**config.mk**
```make
export PLATFORM = asap7
export DESIGN_NAME = axis_s_pkt_assembler_flat
export DESIGN_NICKNAME = d
export VERILOG_FILES = /design/src/rtl/axis_s_pkt_assembler_if.sv /design/src/rtl/axis_s_pkt_assembler.sv /design/src/flat_wrapper.sv
export SDC_FILE = /design/constraint.sdc
export NUM_CORES = 1
export LEC_CHECK = 0
export BUFFER_PORTS_ARGS = -buffer_cell BUFx2_ASAP7_75t_R
export CORE_MARGIN = 2
export CORE_UTILIZATION = 50
export CORNER = BC
export DETAILED_ROUTE_END_ITERATION = 8
export HOLD_SLACK_MARGIN = 5.0
export PLACE_DENSITY = 0.73
export SLEW_MARGIN = 20
export SYNTH_ARGS = -nofsm -noshare
export SYNTH_HDL_FRONTEND = slang
export SYNTH_SLANG_ARGS = --single-unit
export TNS_END_PERCENT = 30
```
**constraint.sdc**
```tcl
# times in ps, capacitances in fF
create_clock -name s_axis_aclk -period 190 [get_ports s_axis_aclk]
set_clock_uncertainty 5 [all_clocks]
set_input_delay 47.5 -clock s_axis_aclk [delete_from_list [all_inputs] [get_ports s_axis_aclk]]
set_output_delay 47.5 -clock s_axis_aclk [all_outputs]
set_load 0.5 [all_outputs]
```
**src/rtl/axis_s_pkt_assembler_if.sv**
```systemverilog
// Byte-stream input and assembled-packet output bundle for axis_s_pkt_assembler.
// The slave modport is the assembler's view; master is the view of whoever drives it.
interface axis_s_pkt_assembler_if #(
    parameter int PKT_BYTES = 4
);
    logic                   s_axis_tvalid;
    logic [7:0]             s_axis_tdata;
    logic                   s_axis_tlast;
    logic                   s_axis_tready;
    logic                   pkt_valid;
    logic [8*PKT_BYTES-1:0] pkt_data;
    logic [3:0]             pkt_len;
    logic                   pkt_err;
    logic                   pkt_ready;
    logic [7:0]             err_cnt;

    modport slave (
        input  s_axis_tvalid, s_axis_tdata, s_axis_tlast, pkt_ready,
        output s_axis_tready, pkt_valid, pkt_data, pkt_len, pkt_err, err_cnt
    );

    modport master (
        output s_axis_tvalid, s_axis_tdata, s_axis_tlast, pkt_ready,
        input  s_axis_tready, pkt_valid, pkt_data, pkt_len, pkt_err, err_cnt
    );
endinterface

```
**src/rtl/axis_s_pkt_assembler.sv**
```systemverilog
// Packs an 8-bit stream into PKT_BYTES-wide little-endian packets, flags framing
// errors, and queues the results in a small first-word-fall-through FIFO.
//
// state      | meaning
// -----------+-----------------------------------------------
// S_IDLE     | no bytes held, next accepted byte is byte 0
// S_ASSEMBLE | 1..PKT_BYTES-1 bytes held in asm_q
// S_DISCARD  | full packet already pushed, dropping tail to tlast
module axis_s_pkt_assembler #(
    parameter int PKT_BYTES  = 4,
    parameter int FIFO_DEPTH = 2
) (
    input  logic                     s_axis_aclk,
    input  logic                     s_axis_aresetn,
    axis_s_pkt_assembler_if.slave    bus
);
    localparam int DW = 8 * PKT_BYTES;
    localparam int AW = (FIFO_DEPTH > 1) ? $clog2(FIFO_DEPTH) : 1;
    localparam int CW = $clog2(FIFO_DEPTH + 1);
    localparam logic [3:0]    LAST_IDX = 4'(PKT_BYTES - 1);
    localparam logic [3:0]    FULL_LEN = 4'(PKT_BYTES);
    localparam logic [AW-1:0] PTR_MAX  = AW'(FIFO_DEPTH - 1);
    localparam logic [CW-1:0] DEPTH_C  = CW'(FIFO_DEPTH);

    typedef enum logic [1:0] {S_IDLE, S_ASSEMBLE, S_DISCARD} state_t;

    state_t        state_q, state_d;
    logic [3:0]    cnt_q, cnt_d;
    logic [DW-1:0] asm_q, asm_d, wr_data;
    logic          push, push_err;
    logic [3:0]    push_len;
    logic          accept, pop, full;
    logic [7:0]    err_q;

    logic [DW-1:0] mem_data [FIFO_DEPTH];
    logic [3:0]    mem_len  [FIFO_DEPTH];
    logic          mem_err  [FIFO_DEPTH];
    logic [AW-1:0] wr_ptr, rd_ptr;
    logic [CW-1:0] occ;

    assign full   = (occ == DEPTH_C);
    // Held low through reset; otherwise a function of registered state only.
    assign bus.s_axis_tready = s_axis_aresetn & ((state_q == S_DISCARD) | ~full);
    assign accept = bus.s_axis_tvalid & bus.s_axis_tready;
    assign pop    = (occ != '0) & bus.pkt_ready;

    always_comb begin
        wr_data = asm_q;
        for (int k = 0; k < PKT_BYTES; k++) begin
            if (cnt_q == 4'(k)) wr_data[8*k +: 8] = bus.s_axis_tdata;
        end
    end

    always_ff @(posedge s_axis_aclk or negedge s_axis_aresetn) begin
        if (!s_axis_aresetn) begin
            state_q <= S_IDLE;
            cnt_q   <= '0;
            asm_q   <= '0;
        end else begin
            state_q <= state_d;
            cnt_q   <= cnt_d;
            asm_q   <= asm_d;
        end
    end

    always_comb begin
        state_d  = state_q;
        cnt_d    = cnt_q;
        asm_d    = asm_q;
        push     = 1'b0;
        push_len = '0;
        push_err = 1'b0;
        case (state_q)
            S_IDLE: begin
                if (accept) begin
                    if (bus.s_axis_tlast) begin
                        push     = 1'b1;
                        push_len = 4'd1;
                        push_err = 1'b1;
                        cnt_d    = '0;
                        asm_d    = '0;
                    end else begin
                        state_d = S_ASSEMBLE;
                        cnt_d   = 4'd1;
                        asm_d   = wr_data;
                    end
                end
            end
            S_ASSEMBLE: begin
                if (accept) begin
                    if (bus.s_axis_tlast) begin
                        push     = 1'b1;
                        push_len = cnt_q + 4'd1;
                        push_err = ((cnt_q + 4'd1) != FULL_LEN);
                        state_d  = S_IDLE;
                        cnt_d    = '0;
                        asm_d    = '0;
                    end else if (cnt_q == LAST_IDX) begin
                        push     = 1'b1;
                        push_len = FULL_LEN;
                        push_err = 1'b1;
                        state_d  = S_DISCARD;
                        cnt_d    = '0;
                        asm_d    = '0;
                    end else begin
                        cnt_d = cnt_q + 4'd1;
                        asm_d = wr_data;
                    end
                end
            end
            S_DISCARD: begin
                if (accept && bus.s_axis_tlast) state_d = S_IDLE;
            end
            default: begin
                state_d = S_IDLE;
                cnt_d   = '0;
                asm_d   = '0;
            end
        endcase
    end

    // Storage is cleared on reset so the head reads as zero while empty after reset.
    always_ff @(posedge s_axis_aclk or negedge s_axis_aresetn) begin
        if (!s_axis_aresetn) begin
            for (int i = 0; i < FIFO_DEPTH; i++) begin
                mem_data[i] <= '0;
                mem_len[i]  <= '0;
                mem_err[i]  <= 1'b0;
            end
            wr_ptr <= '0;
            rd_ptr <= '0;
            occ    <= '0;
        end else begin
            if (push) begin
                mem_data[wr_ptr] <= wr_data;
                mem_len[wr_ptr]  <= push_len;
                mem_err[wr_ptr]  <= push_err;
                wr_ptr <= (wr_ptr == PTR_MAX) ? '0 : wr_ptr + 1'b1;
            end
            if (pop) begin
                rd_ptr <= (rd_ptr == PTR_MAX) ? '0 : rd_ptr + 1'b1;
            end
            case ({push, pop})
                2'b10:   occ <= occ + 1'b1;
                2'b01:   occ <= occ - 1'b1;
                default: occ <= occ;
            endcase
        end
    end

    always_ff @(posedge s_axis_aclk or negedge s_axis_aresetn) begin
        if (!s_axis_aresetn) begin
            err_q <= '0;
        end else if (push && push_err && (err_q != 8'hFF)) begin
            err_q <= err_q + 8'd1;
        end
    end

    assign bus.pkt_valid = (occ != '0);
    assign bus.pkt_data  = mem_data[rd_ptr];
    assign bus.pkt_len   = mem_len[rd_ptr];
    assign bus.pkt_err   = mem_err[rd_ptr];
    assign bus.err_cnt   = err_q;
endmodule

```
**src/flat_wrapper.sv**
```systemverilog
// flat-port wrapper written by rule: the top's interface ports become plain ports
module axis_s_pkt_assembler_flat 
#(
    parameter int PKT_BYTES  = 4,
    parameter int FIFO_DEPTH = 2
)
  (s_axis_aclk, s_axis_aresetn, bus_s_axis_tvalid, bus_s_axis_tdata, bus_s_axis_tlast, bus_pkt_ready, bus_s_axis_tready, bus_pkt_valid, bus_pkt_data, bus_pkt_len, bus_pkt_err, bus_err_cnt);
  axis_s_pkt_assembler_if #(.PKT_BYTES(PKT_BYTES)) bus_i ();
  input  logic s_axis_aclk;
  input  logic s_axis_aresetn;
  input wire logic [$bits(bus_i.s_axis_tvalid)-1:0] bus_s_axis_tvalid;
  input wire logic [$bits(bus_i.s_axis_tdata)-1:0] bus_s_axis_tdata;
  input wire logic [$bits(bus_i.s_axis_tlast)-1:0] bus_s_axis_tlast;
  input wire logic [$bits(bus_i.pkt_ready)-1:0] bus_pkt_ready;
  output wire logic [$bits(bus_i.s_axis_tready)-1:0] bus_s_axis_tready;
  output wire logic [$bits(bus_i.pkt_valid)-1:0] bus_pkt_valid;
  output wire logic [$bits(bus_i.pkt_data)-1:0] bus_pkt_data;
  output wire logic [$bits(bus_i.pkt_len)-1:0] bus_pkt_len;
  output wire logic [$bits(bus_i.pkt_err)-1:0] bus_pkt_err;
  output wire logic [$bits(bus_i.err_cnt)-1:0] bus_err_cnt;
  assign bus_i.s_axis_tvalid = bus_s_axis_tvalid;
  assign bus_i.s_axis_tdata = bus_s_axis_tdata;
  assign bus_i.s_axis_tlast = bus_s_axis_tlast;
  assign bus_i.pkt_ready = bus_pkt_ready;
  assign bus_s_axis_tready = bus_i.s_axis_tready;
  assign bus_pkt_valid = bus_i.pkt_valid;
  assign bus_pkt_data = bus_i.pkt_data;
  assign bus_pkt_len = bus_i.pkt_len;
  assign bus_pkt_err = bus_i.pkt_err;
  assign bus_err_cnt = bus_i.err_cnt;
  axis_s_pkt_assembler #(.PKT_BYTES(PKT_BYTES), .FIFO_DEPTH(FIFO_DEPTH)) u_core (.s_axis_aclk(s_axis_aclk), .s_axis_aresetn(s_axis_aresetn), .bus(bus_i));
endmodule
```
---- Word-level counts from Yosys, hierarchy flattened ----
Index checks and enable logic that the tools add are counted.
word-level totals
  flip-flop bits (word level) ............. 124
  input bits .............................. 13
  word-level logic and storage cells ...... 114
cells by class
  $add $sub $neg .......................... 6
  $lt $le $gt $ge ......................... 3
  equal/unequal tests ..................... 15
  mux-type cells .......................... 59
  bitwise gates (word level) .............. 8
  reductions and logical operators ........ 10
operator list
  cell                                                                   count
  32-bit 2-to-1 mux                                                      9
  32-bit one-hot mux with 3 select lines                                 1
  64-bit bitwise mux                                                     1
  4-bit 2-to-1 mux                                                       11
  32-bit demux with 1-bit select                                         1
  8-bit 2-to-1 mux                                                       4
  1-bit 2-to-1 mux                                                       15
  2-bit 2-to-1 mux                                                       6
  4-bit one-hot mux with 3 select lines                                  1
  8-bit by 1-bit adder with 8-bit output, second input constant          1
  8-bit bitwise mux                                                      1
  4-bit by 2-bit equality test with 1-bit output, second input constant  2
  8-bit != test, second input constant                                   1
  4-bit one-hot mux with 2 select lines                                  1
  2-bit equality test, second input constant                             3
  2-bit one-hot mux with 3 select lines                                  1
  5-bit AND reduction                                                    1
  4-bit by 1-bit adder with 4-bit output, second input constant          1
  4-bit demux with 1-bit select                                          1
  2-bit by 1-bit equality test with 1-bit output, second input constant  2
  4-bit by 1-bit equality test with 1-bit output, second input constant  1
  2-bit greater-or-equal comparator, second input constant               2
  1-bit logical AND                                                      4
  4-bit zero test                                                        1
  other kinds (20)                                                       29

---- Logic depth before layout (Yosys ltp) ----
  depth after elaboration ................. 9
  mapped depth ............................ 8
  gate-level depth less buffers ........... 5

---- Worst setup path after synthesis ----
No wires, ideal clock.
  path type ............................... reg-to-reg
  start point ............................. reg u_core.cnt_q[1]
  end point ............................... reg u_core.mem_data[60] (netlist name)
  arrival ................................. 187.1 ps
  slack ................................... -16.7 ps
  stages on the path, launching flop included .. 8
  buffers on the path ..................... 2
  clock period less this slack ............ 206.7 ps
  cell sequence ........................... DFFASRHQNx1 OR2x6 OA31x2 OR3x1 BUFx6f BUFx6f NAND2x1 OA21x2
on the way
  word-level cells in the longest chain between the ends .. 5
  elaborated cells between the ends (all ways) .. 7
RTL lines
  what                                              RTL line                                                RTL
  from (decl)                                       axis_s_pkt_assembler.sv:28                              logic [3:0] cnt_q, cnt_d;
  from (signal assigned)                            axis_s_pkt_assembler.sv:61                              cnt_q <= cnt_d;
  4-bit by 2-bit equality test with 1-bit output *  axis_s_pkt_assembler.sv:50, axis_s_pkt_assembler.sv:98
  1-bit 2-to-1 mux                                  axis_s_pkt_assembler.sv:98                              end else if (cnt_q == LAST_IDX) begin
  1-bit 2-to-1 mux                                  axis_s_pkt_assembler.sv:91                              if (bus.s_axis_tlast) begin
  1-bit 2-to-1 mux                                  axis_s_pkt_assembler.sv:90                              if (accept) begin
  1-bit one-hot mux with 2 select lines             axis_s_pkt_assembler.sv:73                              case (state_q)
  to (signal, indexed assignment)                   axis_s_pkt_assembler.sv:135                             mem_data[wr_ptr] <= wr_data;
  to (decl)                                         axis_s_pkt_assembler.sv:35                              logic [DW-1:0] mem_data [FIFO_DEPTH];
Every way passes the cells marked *; elsewhere a longest branch is shown, timed or not.
A chain may end at the register's enable or synchronous reset.

---- Worst setup path in the final report ----
  start point ............................. reg u_core.rd_ptr
  end point ............................... out bus_pkt_data[15]
on the way
  word-level cells in the longest chain between the ends .. 4
RTL lines
  what                                                    RTL line                     RTL
  from (decl)                                             axis_s_pkt_assembler.sv:38   logic [AW-1:0] wr_ptr, rd_ptr;
  from (signal assigned)                                  axis_s_pkt_assembler.sv:141  rd_ptr <= (rd_ptr == PTR_MAX) ? '0 : rd_ptr + 1'b1;
  1-bit inverter with 2-bit output (not written as such)  axis_s_pkt_assembler.sv:160  assign bus.pkt_data = mem_data[rd_ptr];
  32-bit 2-to-1 mux (not written as such) (3 in a row)    axis_s_pkt_assembler.sv:160
  to (decl)                                               flat_wrapper.sv:17           output wire logic [$bits(bus_i.pkt_data)-1:0] bus_pkt_data;
Every way passes these cells. The select of a mux whose other input is x is not followed.

==> results.tsv <==
metric	value	unit
rsz0062_at_grt	true	
drcViolationCount	0	
place_ws	-26.56	ps
synth_flop_cell	DFFASRHQNx1	
syn_area	96.17	um2
synth_commonest_cells	124 x DFFASRHQNx1, 111 x OA21x2, 108 x NAND2x1	
viasPerCell	6.761	
grt_pass1_vias	6487	
dieArea	319.3	um2
critPathCaptureType	primary output	
ys_ff_latch	124	
port_buffers	59	
switching_share	0.3248	
p_switching	1.822	mW
m3WireLength	1121	um
nets	936	
start_kind	flip-flop	
drtPass1Iterations	4	
drive_above_1_share	0.4412	
fin_util	0.6694	
routedWlPerCell	1.997	um
leakage	73.95	nW
postPlaceCellArea	111.7	um2
maxCapViolations	0	
postRouteWirelength	2069	um
htreeDepth	4	
syn_area_per_cell	0.1440	um2
cts.sinks	124	
hold_violations	0	
yosys.area.top_type_share	0.4888	
rows	50	
setup_viol	159	
hold_class	input port to flip-flop	
slew_violations	0	
grt_max_degree	75	
synth_cells	668	
fin_crit_sh	1.323	
fmax	3978	MHz
power.density	45090	nW/um2
m2Wirelength	696	um
worst-slew-pin-transition	200.4	ps
violations	negative setup slack	
grt_pass1_wl	3246	um
yosysWarnings	1	
yosysMostFrequentCell	DFFASRHQNx1	
fp.dieW	17.87	um
vias	7004	
start_util	0.5173	
cts_tree	built	
area_growth	29.40	%
core_area	185.9	um2
grtUsageTotal	0.07745	
cp_max_fo	7	
clk_latency	62	ps
min_period	251.4	ps
die_h	17.87	um
drt_iter0_markers	150	
yosys-top-cells-area	DFFASRHQNx1 49%, OA21x2 12%, NAND2x1 9.8%	
critPathKind	flip-flop to primary output	
cts.clk_slew.worst_paths	11	ps
cts_root_buffer	BUFx4	
place_congestion	0.5706	
timing.final.ws_setup	-61.38	ps
pin_count	60	
p_clk_frac	0.205	
tns	-4091	ps
dp_hpwl	1406	um
numCtsBuffers	17	
p_int	3.788	mW
slew_headroom	0.3738	
ant_nets	0	
final_area	124.4	um2
clock_path_buffers	2	
required	138	ps
ys_types	34	
outcome	complete, but fails checks	
antenna_cells	0	
wl_m4	207	um
seqPwrFrac	0.322	
peakVddDrop	0.01270	V
overflow	0	
critPathArrivalTime	199	ps
power_frac_comb	0.473	
ys_seq_area_frac	0.4888	
ys_async_sr_fraction	1.000	
totalPowerFinal	5.611	mW
synth_top_area_cell	DFFASRHQNx1	
## metrics by stage
stage	hold slack, ps	std cells
final	8.267	1036
after global routing	5.214	1036
after CTS	5.453	1025
after detailed placement	34.30	976
after global placement	34.42	976
after floorplan	25.60	791
## critical path, cell delays in order (launching register included)
cell and delay (ps):
DFFASRHQNx1 43, BUFx6f 19, BUFx12f 14, BUFx12f 19
NAND2x2 7, OA21x2 16, BUFx3 11
## placed cells by master, fill, tap and decap left out, types with 27 or more instances in the layout
| cell | instances |
|---|---|
| AND2x2 | 30 |
| AO21x1 | 37 |
| AO32x1 | 35 |
| BUFx2 | 48 |
| BUFx3 | 71 |
| BUFx6f | 27 |
| DFFASRHQNx1 | 124 |
| INVx1 | 85 |
| NAND2x1 | 72 |
| NAND2x2 | 36 |
| OA21x2 | 111 |
| TIEHIx1 | 124 |
## final timing paths
path / start / endpoint / slack [ps] / depth (start not counted)
hold reg to reg: u_core.bus.err_cnt[6] / u_core.bus.err_cnt[6] / 38 / 1
setup / recovery: u_core.rd_ptr / bus_pkt_data[15] / -61 / 6
setup reg to reg: u_core.cnt_q[1] / u_core.mem_data[12] / -27 / 7
max in group asynchronous: s_axis_aresetn / u_core.mem_data[53] / 86 / 3
min in group asynchronous: s_axis_aresetn / u_core.mem_len[2] / 16 / 3
hold / removal: bus_s_axis_tdata[5] / u_core.asm_q[29] / 8 / 2
## sequential cells by signal, indices dropped and copies added (netlist names)
name,flops
u_core.rd_ptr,1
u_core.mem_len,8
u_core.bus.err_cnt,8
u_core.mem_data,64
u_core.mem_err,2
u_core.wr_ptr,1
u_core.state_q,2
u_core.asm_q,32
u_core.cnt_q,4
u_core.occ,2
## final cells by class
class,instances,area (um2)
timing repair buffer,154,16.56
clock buffer,29,5.234
clock inverter,3,0.2333
multi-input combinational,409,42.87
sequential,124,47.01
tap,100,2.916
tie,124,5.424
fill,905,61.45
inverter,93,4.199
## per-layer routing
metal | share of wire | vias to the layer above | GRT usage
M5 | 0.020 | 0 | 0.02025
M3 | 0.54 | 437 | 0.1677
M4 | 0.10 | 56 | 0.02284
M7 | 0 | - | 0
M2 | 0.34 | 3924 | 0.1651
M1 | - | 2587 | -
M6 | 0 | 0 | 0
## what timing repair did
action	in CTS	in global routing
resized for setup	64	36
cloned	4	4
hold buffers	5	2
setup buffers	8	6
pin swaps	49	23
setup endpoints to repair	158	162
endpoints found under the hold margin	23	3
## power by group through the flow
stage | registers [mW] | clock network (mW) | logic (mW)
floorplan | 1.74 | 0 | 1.70
global route | 1.83 | 1.19 | 2.78
CTS | 1.77 | 1.16 | 2.57
detailed placement | 1.77 | 0 | 2.31
finish | 1.81 | 1.15 | 2.66
global placement | 1.76 | 0 | 2.29
## kinds of logic (layout without fill, tap and decap cells)
kind of cell	Yosys count	count (layout)	synth area share
DFF	124	124	0.4888
xor gates and xnor gates	12	12	0.02016
buffers and inverters	134	279	0.09021
AOI/OAI and AO/OA	204	204	0.2192
other	1	124	0.0004548
and+or+nand+nor	193	193	0.1812
(Power assumes the default switching activity.)
